`src/rtl/types_pkg.sv`:
```
// rtl/types_pkg.sv - instruction field encodings shared by the fetch unit and its consumers
package types_pkg;

  typedef enum logic [6:0] {
    OP_LOAD   = 7'h03,
    OP_IMM    = 7'h13,
    OP_AUIPC  = 7'h17,
    OP_STORE  = 7'h23,
    OP_REG    = 7'h33,
    OP_LUI    = 7'h37,
    OP_BRANCH = 7'h63,
    OP_JALR   = 7'h67,
    OP_JAL    = 7'h6F,
    OP_SYSTEM = 7'h73
  } opcode_e;

  typedef enum logic [2:0] {
    F3_0 = 3'd0, F3_1 = 3'd1, F3_2 = 3'd2, F3_3 = 3'd3,
    F3_4 = 3'd4, F3_5 = 3'd5, F3_6 = 3'd6, F3_7 = 3'd7
  } funct3_e;

  typedef enum logic [6:0] {
    F7_BASE   = 7'h00,
    F7_MULDIV = 7'h01,
    F7_ALT    = 7'h20
  } funct7_e;

endpackage

```
`src/rtl/instr_fetch_unit.sv`:
```
// rtl/instr_fetch_unit.sv - single-outstanding instruction fetch FSM with redirect/discard handling
// Optional FETCH_ALIGN_CHECK_EN: ignore misaligned redirects and pulse misaligned.
module instr_fetch_unit #(
  parameter logic [31:0] RESET_PC = 32'h0000_0000
) (
  input  logic               clk,
  input  logic               rst_n,
  output logic               imem_req,
  output logic [31:0]        imem_addr,
  input  logic               imem_gnt,
  input  logic               imem_rvalid,
  input  logic [31:0]        imem_rdata,
  input  logic               redirect,
  input  logic [31:0]        redirect_pc,
  output logic               instr_valid,
  input  logic               instr_ready,
  output logic [31:0]        instr,
  output types_pkg::opcode_e op,
  output types_pkg::funct3_e funct3,
  output types_pkg::funct7_e funct7,
  output logic [31:0]        instr_pc,
  output logic [31:0]        instr_pc_plus4
`ifdef FETCH_ALIGN_CHECK_EN
  ,
  output logic               misaligned
`endif
);

  typedef enum logic [1:0] {IDLE, REQ, WAIT, VALID} state_e;

  state_e      r_state, w_state_next;
  logic [31:0] r_pc, w_pc_next;
  logic [31:0] r_instr, w_instr_next;
  logic [31:0] r_instr_pc, w_instr_pc_next;
  logic        r_discard, w_discard_next;
  logic        w_redir;
  logic [31:0] w_target;

`ifdef FETCH_ALIGN_CHECK_EN
  logic w_bad_align;
  logic r_misaligned;

  assign w_bad_align = redirect & (redirect_pc[1:0] != 2'b00);
  assign w_redir     = redirect & ~w_bad_align;
  assign w_target    = redirect_pc;
  assign misaligned  = r_misaligned;

  always_ff @(posedge clk or negedge rst_n) begin
    if (!rst_n) r_misaligned <= 1'b0;
    else        r_misaligned <= w_bad_align;
  end
`else
  assign w_redir  = redirect;
  assign w_target = redirect_pc & 32'hFFFF_FFFC;
`endif

  always_comb begin
    w_state_next    = r_state;
    w_pc_next       = r_pc;
    w_instr_next    = r_instr;
    w_instr_pc_next = r_instr_pc;
    w_discard_next  = r_discard;
    imem_req        = 1'b0;
    instr_valid     = 1'b0;
    case (r_state)
      IDLE: begin
        if (w_redir) w_pc_next = w_target;
        w_state_next = REQ;
      end
      REQ: begin
        imem_req = 1'b1;
        if (w_redir) w_pc_next = w_target;
        if (imem_gnt) begin
          // A grant alongside a redirect is still outstanding; mark it for discard.
          if (w_redir) w_discard_next = 1'b1;
          w_state_next = WAIT;
        end
      end
      WAIT: begin
        if (w_redir) w_pc_next = w_target;
        if (imem_rvalid) begin
          if (r_discard || w_redir) begin
            w_discard_next = 1'b0;
            w_state_next   = REQ;
          end else begin
            w_instr_next    = imem_rdata;
            w_instr_pc_next = r_pc;
            w_state_next    = VALID;
          end
        end else if (w_redir) begin
          w_discard_next = 1'b1;
        end
      end
      VALID: begin
        instr_valid = 1'b1;
        if (w_redir) begin
          w_pc_next    = w_target;
          w_state_next = REQ;
        end else if (instr_ready) begin
          w_pc_next    = r_pc + 32'd4;
          w_state_next = REQ;
        end
      end
      default: w_state_next = IDLE;
    endcase
  end

  always_ff @(posedge clk or negedge rst_n) begin
    if (!rst_n) begin
      r_state    <= IDLE;
      r_pc       <= RESET_PC;
      r_instr    <= 32'h0;
      r_instr_pc <= 32'h0;
      r_discard  <= 1'b0;
    end else begin
      r_state    <= w_state_next;
      r_pc       <= w_pc_next;
      r_instr    <= w_instr_next;
      r_instr_pc <= w_instr_pc_next;
      r_discard  <= w_discard_next;
    end
  end

  assign imem_addr      = r_pc;
  assign instr          = r_instr;
  assign instr_pc       = r_instr_pc;
  assign instr_pc_plus4 = r_instr_pc + 32'd4;
  assign op             = types_pkg::opcode_e'(r_instr[6:0]);
  assign funct3         = types_pkg::funct3_e'(r_instr[14:12]);
  assign funct7         = types_pkg::funct7_e'(r_instr[31:25]);

endmodule
```
`config.mk`:
```
export PLATFORM = ihp-sg13g2
export DESIGN_NAME = instr_fetch_unit
export DESIGN_NICKNAME = d
export VERILOG_FILES = /design/src/rtl/types_pkg.sv /design/src/rtl/instr_fetch_unit.sv
export SDC_FILE = /design/constraint.sdc
export NUM_CORES = 1
export LEC_CHECK = 0
export BUFFER_PORTS_ARGS = -buffer_cell sg13g2_buf_2
export CORE_MARGIN = 25
export CORE_UTILIZATION = 54
export DETAILED_ROUTE_END_ITERATION = 8
export HOLD_SLACK_MARGIN = 0.15
export PLACE_DENSITY = 0.95
export SYNTH_ARGS = -nofsm -noshare
export SYNTH_HDL_FRONTEND = slang
export SYNTH_SLANG_ARGS = --single-unit
```
`constraint.sdc`:
```
create_clock -name clk -period 3.6 [get_ports clk]
set_input_delay 0 -clock clk [delete_from_list [all_inputs] [get_ports clk]]
set_output_delay 0 -clock clk [all_outputs]
set_load 0.005 [all_outputs]
```
==> results.json, run 1 <==
{
  "core-area_mm2": 0.01575,
  "r2r_setup_slack_ns": 1.53,
  "nets": 830,
  "endpoint_kind": "output pin",
  "ant_nets": 0,
  "synth_flop_cell": "dfrbpq_1",
  "clk_pin_slew_worst_paths_ns": 0.04,
  "hold_class": "in -> reg",
  "arrival_ns": 2.17,
  "metal3_length_um": 11420,
  "cts_tree": "done",
  "avgRoutedWirePerCell_um": 34.70,
  "drt-total-wl_um": 26340,
  "syn_area_per_cell_um2": 19.07,
  "maxCapViolCount": 0,
  "start_util": 0.5510,
  "period_minus_slack_ns": 2.170,
  "worstSkewPairLatency_ns": 0.34,
  "rsz0062_at_grt": "false",
  "path_cells": "and4_1, nand4_1, nor4_1, nand4_1, xnor2_1, buf_2",
  "final_cell_area_mm2": 0.01225,
  "postCtsSetupBuffers": 0,
  "power_density_mw_per_mm2": 302.1,
  "p_leak_nw": 341.4,
  "rows": 33,
  "slew_viol_final": 0,
  "vias": 4608,
  "fanout_violations": 1,
  "numCtsBuffers": 17,
  "multiInputGateArea_mm2": 0.003507,
  "grt-ovfl-total": 0,
  "cts_num_sinks": 95,
  "outcome": "complete, but fails checks",
  "die-width_um": 176.8,
  "final-setup-viol-count": 0,
  "hold_viol_final": 0,
  "syn_to_final_growth_pct": 41.24,
  "dp_slack_ns": 1.776,
  "clockRootBuffer": "buf_4",
  "drt-initial-drc-count": 367,
  "dr.pass1.iters": 4,
  "ys_seq_area_frac": 0.5364,
  "cts_htree_levels": 4,
  "synth_top_area_frac": 0.5364,
  "ir_worst_vdd_mv": 4.847,
  "ctsResizeCount": 0,
  "synth_cell_types": 29,
  "start_kind": "register",
  "die-area_mm2": 0.03124,
  "worst_pin_slew_ns": 0.5176,
  "mostFrequentLayoutCell": "buf_2",
  "drc": 0,
  "grt_pass1_vias": 4565,
  "synth_cells": 455,
  "synth-warning-count": 1,
  "viasPerCell": 6.071,
  "n_antenna_cell": 0,
  "cp_common_cell": "nand4_1",
  "fmax_mhz": 460.8,
  "required_ns": 3.60,
  "ys_ff_latch": 95,
  "crit_fanout": 7,
  "dpl.hpwl_um": 18190,
  "crit_path_top_delay_cell": "nand4_1",
  "place_area_mm2": 0.01044,
  "top_layer": "Metal4",
  "final_cell_mix": "buf_2, dfrbpq_1, dlygate4sd3_1, nand2_1, mux2_1",
  "metal4WireLength_um": 1138,
  "synth_area_mm2": 0.008676,
  "violations": "max-fanout violations",
  "finalCritPeriodShare": 0.6029,
  "numPortBuffers": 208,
  "grt_pass1_wl_um": 37980,
  "antenna_found_initial": 0,
  "tap_cells": 0,
  "wl_metal2_um": 13780,
  "gp_congestion": 0.6217,
  "synth_largest_area_cell": "dfrbpq_1",
  "register_area_mm2": 0.004654,
  "path_class": "reg -> out",
  "die_h_um": 176.8,
  "skew_ns": 0.008012,
  "setup_slack_ns": 1.430,
  "grt_start_max_net_pins": 17,
  "final_util": 0.7782,
  "relSlewSlack": 0.7936,
  "max_stage_delay_ns": 0.47,
  "cts-hold-fix-buffers": 87,
  "fin_tns_setup_ns": 0,
  "fill_cells": 559,
  "whs_ns": 0.2041,
  "grt_use_total": 0.1113,
  "drive_gt1_frac": 0.2991,
  "synthTopCellsByArea": "dfrbpq_1, mux2_1, xnor2_1, nand2_1, o21ai_1",
  "clk_path_buf_depth": 2,
  "ios": 217
}
[final timing paths]
kind / start / to / depth (start not counted)
min in group asynchronous: rst_n / instr_pc[31] / 2
max in group asynchronous: rst_n / instr[28] / 6
max reg2reg: imem_addr[2] / imem_addr[29] / 7
min reg2reg: instr[15] / instr[15] / 1
max: instr_pc[2] / instr_pc_plus4[29] / 6
min: redirect_pc[23] / imem_addr[23] / 4
[critical path, delay by kind of cell, from the launching register on]
family	cells	cell delay (ns)
AND/OR/NAND/NOR	4	1.33
XOR/XNOR	1	0.13
flip-flops	1	0.27
buffers and inverters	1	0.11
[where the power goes]
| group | switching [mW] | internal (mW) |
|---|---|---|
| combinational | 0.415 | 0.567 |
| clock | 0.270 | 0.336 |
| sequential | 0.243 | 1.87 |
[layout make-up]
class,instances,share of cell area
Tie cell,6,0.003553
Inverter,10,0.004442
Multi-Input combinational cell,295,0.2862
Clock inverter,1,0.0004442
Timing Repair Buffer,335,0.2936
Sequential cell,95,0.3798
Clock buffer,17,0.03198
[stage by stage]
stage / cells / total power, mW
after floorplan: 460 / 2.422
after global placement: 654 / 2.921
after detailed placement: 654 / 2.973
after CTS: 759 / 3.648
after global routing: 759 / 3.851
final: 759 / 3.702
[Yosys cell counts (3+ instances only)]
library cell / instances
nand2_1: 60
xnor2_1: 35
buf_2: 4
nor3_1: 8
a21oi_1: 5
nor4_1: 7
inv_1: 10
dfrbpq_1: 95
mux2_1: 55
o21ai_1: 37
and4_1: 8
and2_1: 6
nand3_1: 17
and3_1: 5
nand4_1: 11
buf_4: 3
nor2_1: 7
buf_1: 45
xor2_1: 23
[flip-flops by register name, summed over array words and instances (netlist names)]
signal	cells
r_discard	1
instr_pc	30
r_state	2
imem_addr	30
instr	32
[cells by family (layout without fill, tap and decap cells)]
group,Yosys count,in the layout,synth area share
compound gates,43,43,0.04559
xor+xnor,58,58,0.09703
buf+inv,64,363,0.05855
flops,95,95,0.5364
mux,56,56,0.1173
other cells,1,6,0.0008365
simple gates,138,138,0.1443
[layer usage]
layer   track usage  vias to the layer above
Metal1            -                     2207
Metal2       0.2928                     2221
Metal3       0.1626                      180
Metal4     0.004877                        0
Metal5            0                        -
(Power assumes the default switching activity.)
==> run 2, diff against run 1 <==
--- a/config.mk
+++ b/config.mk
@@ -5,12 +5,13 @@
 export SDC_FILE = /design/constraint.sdc
 export NUM_CORES = 1
 export LEC_CHECK = 0
+export ABC_AREA = 1
 export BUFFER_PORTS_ARGS = -buffer_cell sg13g2_buf_2
 export CORE_MARGIN = 25
-export CORE_UTILIZATION = 54
+export CORE_UTILIZATION = 45
 export DETAILED_ROUTE_END_ITERATION = 8
 export HOLD_SLACK_MARGIN = 0.15
-export PLACE_DENSITY = 0.95
+export PLACE_DENSITY = 0.9
 export SYNTH_ARGS = -nofsm -noshare
 export SYNTH_HDL_FRONTEND = slang
 export SYNTH_SLANG_ARGS = --single-unit
==> constraint.sdc (replaced) <==
create_clock -name clk -period 1.84 [get_ports clk]
set_input_delay 0 -clock clk [delete_from_list [all_inputs] [get_ports clk]]
set_output_delay 0 -clock clk [all_outputs]
set_load 0.005 [all_outputs]
==> results.json, run 2 <==
{
  "outcome": "complete, but fails checks",
  "violations": "max-fanout violations, negative setup slack",
  "drt-total-wl_um": 25680,
  "whs_ns": 0.2589,
  "synth_largest_area_cell": "dfrbpq_1",
  "endpoint_kind": "output pin",
  "start_kind": "register",
  "clk_path_buf_depth": 2,
  "metal4_usage": 0.003083,
  "hold_viol_final": 0,
  "numPortBuffers": 208,
  "n_antenna_cell": 0,
  "multiInputGateArea_mm2": 0.003565,
  "synth_most_common_cell": "dfrbpq_1",
  "power_density_mw_per_mm2": 615.8,
  "clockRootBuffer": "buf_8",
  "rows": 36,
  "place_area_mm2": 0.01111,
  "cts_htree_levels": 4,
  "grt_pass1_wl_um": 37420,
  "period_minus_slack_ns": 2.454,
  "final_cell_mix": "buf_2, buf_1, dfrbpq_1, o21ai_1, dlygate4sd3_1",
  "skew_ns": 0.008239,
  "dp_slack_ns": -0.4052,
  "synth_flop_cell": "dfrbpq_1",
  "drive_gt1_frac": 0.3237,
  "synthTopCellsByArea": "dfrbpq_1, o21ai_1, mux2_1, nand2_1, xnor2_1",
  "dp_cells": 773,
  "syn_to_final_growth_pct": 53.59,
  "synth_commonest_cells": "dfrbpq_1, o21ai_1, nand2_1",
  "setup_slack_ns": -0.6140,
  "ys_seq_area_frac": 0.5336,
  "synth-warning-count": 1,
  "vias": 4918,
  "ys_ff_latch": 95,
  "worstSkewPairLatency_ns": 0.30,
  "register_area_mm2": 0.004665,
  "synth_area_mm2": 0.008722,
  "hold_class": "in -> reg",
  "core-area_mm2": 0.01888,
  "max_stage_delay_ns": 0.19,
  "slew_viol_final": 0,
  "antenna_found_initial": 0,
  "relSlewSlack": 0.8335,
  "largest_register_ffs": 32,
  "fill_cells": 830,
  "fanout_violations": 1,
  "crit_family": "simple AND/OR/NAND/NOR gates",
  "ios": 217,
  "final_cells": 899,
  "cts_num_sinks": 95,
  "drc": 0,
  "mostFrequentLayoutCell": "buf_2",
  "syn_area_per_cell_um2": 17.00,
  "die-area_mm2": 0.03580,
  "rsz0062_at_grt": "true",
  "final_cell_area_mm2": 0.01340,
  "fmax_mhz": 407.5,
  "maxCapViolCount": 0,
  "grt_start_max_net_pins": 17,
  "drt-initial-drc-count": 333,
  "critPathBufInv": 2,
  "viasPerCell": 5.471,
  "die_h_um": 189.2,
  "grt_pass1_vias": 4937,
  "tap_cells": 0,
  "required_ns": 1.84,
  "grtUsagemetal3": 0.1397,
  "avgRoutedWirePerCell_um": 28.56,
  "gp_congestion": 0.6277,
  "fin_tns_setup_ns": -6.717,
  "synth_cell_types": 24,
  "clk_pin_slew_worst_paths_ns": 0.03,
  "metal2_usage": 0.2451,
  "path_class": "reg -> out",
  "crit_fanout": 5,
  "die-width_um": 189.2,
  "start_util": 0.4620,
  "ir_worst_vdd_mv": 9.681,
  "top_usage_layer": "Metal2",
  "final_util": 0.7096,
  "numCtsBuffers": 17,
  "crit_path_top_delay_cell": "dfrbpq_2",
  "arrival_ns": 2.45,
  "p_leak_nw": 469.8,
  "synth_top_area_frac": 0.5336,
  "grt-ovfl-total": 0,
  "cts_tree": "done",
  "finalCritPeriodShare": 1.334,
  "r2r_setup_slack_ns": -0.35,
  "dpl.hpwl_um": 18680,
  "ant_nets": 0,
  "nets": 957,
  "dr.pass1.iters": 4,
  "synth_cells": 513,
  "worst_pin_slew_ns": 0.4174,
  "final-setup-viol-count": 20,
  "power_mw": 8.250,
  "grt_use_total": 0.09395
}
[run 2: cell count changes after synthesis, sizes merged, moves of 8 or more]
cell	previous run	this run
a21o	0	16
a22oi	0	10
and4	8	0
buf	54	46
inv	10	45
mux2	56	33
nand2	60	74
nor2	7	15
nor2b	1	11
nor4	8	0
o21ai	37	82
xnor2	35	26
xor2	23	12
[run 2: report_power, final]
| group | switching (mW) | internal [mW] |
|---|---|---|
| combinational | 1.06 | 1.16 |
| clock | 0.629 | 1.38 |
| sequential | 0.354 | 3.66 |
| total | 2.05 | 6.20 |
[run 2: metal layers]
| layer | wire [um] | up-vias |
|---|---|---|
| Metal1 | - | 2515 |
| Metal3 | 10870 | 128 |
| Metal4 | 759 | 2 |
| Metal5 | 1 | - |
| Metal2 | 14050 | 2273 |
[run 2: kinds of logic (layout without fill, tap and decap cells)]
kind of cell	after synthesis	count (layout)	synth area share
other	1	6	0.0008322
xor gates and xnor gates	38	38	0.06324
DFF	95	95	0.5336
muxes	33	33	0.06865
AOI/OAI and AO/OA	121	121	0.1352
buffers and inverters	91	472	0.06761
and+or+nand+nor	134	134	0.1309
[run 2: layout make-up]
type,instances,share of cell area
multi-input combinational,326,0.2662
tie,6,0.003251
timing repair buffer,396,0.3004
clock inverter,1,0.0004063
inverter,45,0.01856
sequential,95,0.3482
clock buffer,30,0.06298
[run 2: worst register-to-register path, stage delays in order, from the launching register on]
cell and delay [ns]:
dfrbpq_2 0.18, nand3_1 0.10, nor3_2 0.12, nand4_1 0.15, nor3_2 0.12, nand4_1 0.16
nor3_2 0.11, nand4_1 0.11, buf_2 0.12, nor3_2 0.09, nand4_1 0.12, buf_4 0.12
nor3_2 0.19, nand3_1 0.11, nand2_1 0.05, nand3_1 0.10, nand2_1 0.05, nand2_1 0.04
[run 2: timing repair]
action | in CTS | in global routing
hold buffers | 71 | 0
gates cloned | 0 | 0
hold endpoints to repair | 75 | 0
pin swaps | 4 | 15
resized for setup | 8 | 15
setup buffers | 20 | 19
endpoints found under the setup margin | 22 | 32
[run 2: worst paths after layout]
| path | cells after the start | from | to |
|---|---|---|---|
| setup / recovery | 26 | instr_pc[2] | instr_pc_plus4[31] |
| hold reg to reg | 1 | instr[10] | instr[10] |
| hold / removal | 3 | imem_rdata[18] | instr[18] |
| max in group asynchronous | 5 | rst_n | imem_addr[28] |
| setup reg to reg | 17 | imem_addr[3] | imem_addr[31] |
| min in group asynchronous | 2 | rst_n | imem_addr[21] |
==> run 3, diff against run 2 <==
--- a/config.mk
+++ b/config.mk
@@ -5,7 +5,6 @@
 export SDC_FILE = /design/constraint.sdc
 export NUM_CORES = 1
 export LEC_CHECK = 0
-export ABC_AREA = 1
 export BUFFER_PORTS_ARGS = -buffer_cell sg13g2_buf_2
 export CORE_MARGIN = 25
 export CORE_UTILIZATION = 45
==> results.json, run 3 (synthesis results as in run 1) <==
{
  "mostFrequentLayoutCell": "buf_2",
  "path_cells": "and4_2, nand4_1, buf_4, nor4_2, buf_2, and4_1, xor2_1, buf_2",
  "rows": 36,
  "grt_pass1_vias": 4635,
  "dpl.hpwl_um": 18580,
  "cts_num_sinks": 95,
  "final-setup-viol-count": 0,
  "ir_worst_vdd_mv": 5.970,
  "die-area_mm2": 0.03567,
  "reg2reg_from": "imem_addr[11]",
  "reg2regPathDepth": 7,
  "required_ns": 1.84,
  "drt-initial-drc-count": 296,
  "arrival_ns": 1.67,
  "endpoint_kind": "output pin",
  "drc": 0,
  "n_antenna_cell": 0,
  "cp_common_cell": "buf_2",
  "path_class": "reg -> out",
  "cts_htree_levels": 4,
  "hold_class": "in -> reg",
  "fin_tns_setup_ns": 0,
  "rsz0062_at_grt": "true",
  "antenna_found_initial": 0,
  "final_util": 0.6618,
  "max_stage_delay_ns": 0.23,
  "numPortBuffers": 208,
  "drt-total-wl_um": 25290,
  "crit_path_top_delay_cell": "and4_2",
  "cts_tree": "done",
  "grt_use_total": 0.09279,
  "clockRootBuffer": "buf_4",
  "whs_ns": 0.2084,
  "finalCritPeriodShare": 0.9102,
  "clk_pin_slew_worst_paths_ns": 0.04,
  "whs_path_depth": 4,
  "fmax_mhz": 597.1,
  "period_minus_slack_ns": 1.675,
  "dr.pass1.iters": 4,
  "r2r_end": "imem_addr[28]",
  "gp_congestion": 0.6223,
  "relSlewSlack": 0.9004,
  "worst_pin_slew_ns": 0.2498,
  "viasPerCell": 5.769,
  "grt-ovfl-total": 0,
  "maxCapViolCount": 0,
  "worstSkewPairLatency_ns": 0.34,
  "grt_pass1_wl_um": 36690,
  "final_cell_mix": "buf_2, dfrbpq_1, dlygate4sd3_1, nand2_1, mux2_1",
  "slew_viol_final": 0,
  "whs_endpoint": "imem_addr[21]",
  "skew_ns": 0.005521,
  "r2r_setup_slack_ns": 0.21,
  "fanout_violations": 1,
  "largest_register_ffs": 32,
  "syn_to_final_growth_pct": 43.50,
  "crit_fanout": 6,
  "violations": "max-fanout violations",
  "drive_gt1_frac": 0.3110,
  "core-area_mm2": 0.01881,
  "avgRoutedWirePerCell_um": 32.63,
  "die_h_um": 188.9,
  "start_util": 0.4612,
  "vias": 4471,
  "die-width_um": 188.9,
  "grt_start_max_net_pins": 17,
  "clk_path_buf_depth": 2,
  "tap_cells": 0,
  "nets": 846,
  "ios": 217,
  "min-delay-start": "redirect_pc[21]",
  "power_density_mw_per_mm2": 574.7,
  "numCtsBuffers": 17,
  "outcome": "complete, but fails checks",
  "start_kind": "register",
  "p_leak_nw": 514.2,
  "ant_nets": 0,
  "hold_viol_final": 0
}
## run 3: critical path, delay by kind of cell, from the launching register on
| family | cells | cell delay (ns) |
|---|---|---|
| buffers and inverters | 3 | 0.36 |
| XOR/XNOR | 1 | 0.11 |
| flip-flops | 1 | 0.22 |
| AND/OR/NAND/NOR | 4 | 0.64 |
## run 3: cell type report
cell class	count	area, um^2
multi-input combinational	295	3527
tie	6	43.55
inverter	10	54.43
clock buffer	17	391.9
clock inverter	1	5.443
timing repair buffer	351	3767
fill	843	6361
sequential	95	4661
## run 3: layer usage
layer	wire [um]	up-vias	track usage
Metal5	0	-	0
Metal4	816	0	0.003093
Metal3	10610	139	0.1366
Metal2	13870	2089	0.2438
Metal1	-	2243	-
## run 3: worst max path at each step
stage                     start                 end  slack [ns]  cells past startpoint
finish              instr_pc[4]  instr_pc_plus4[30]        0.17                      8
global placement    instr_pc[4]  instr_pc_plus4[31]        0.32                      7
detailed placement  instr_pc[2]  instr_pc_plus4[30]        0.26                      7
floorplan           instr_pc[2]  instr_pc_plus4[30]        0.60                      8
global route        instr_pc[2]  instr_pc_plus4[30]      -0.009                      8
CTS                 instr_pc[2]  instr_pc_plus4[30]        0.01                      8
## run 3: power breakdown
| part | switching [mW] | internal [mW] | total, mW |
|---|---|---|---|
| Combinational | 0.761 | 1.11 | 1.87 |
| Clock | 0.495 | 0.657 | 1.15 |
| Sequential | 0.459 | 3.67 | 4.13 |
## run 3: repair_timing
item / CTS / global route
pin swaps: 1 / 2
setup buffers: 2 / 6
hold buffers: 89 / 0
endpoints found under the setup margin: 7 / 13
gates resized for setup: 3 / 6
hold endpoints to repair: 83 / 0
## run 3: through the flow
| stage | power [mW] | instances | worst slack [ns] | instance area, um^2 |
|---|---|---|---|---|
| 6_report | 7.156 | 775 | 0.1653 | 12450 |
| 5_1_grt | 7.481 | 775 | -0.008758 | 12450 |
| 4_1_cts | 7.150 | 769 | 0.01019 | 12370 |
| 3_5_place_dp | 5.824 | 660 | 0.2606 | 10480 |
| 3_3_place_gp | 5.739 | 660 | 0.3162 | 10480 |
| 2_1_floorplan | 4.739 | 460 | 0.6002 | 8713 |
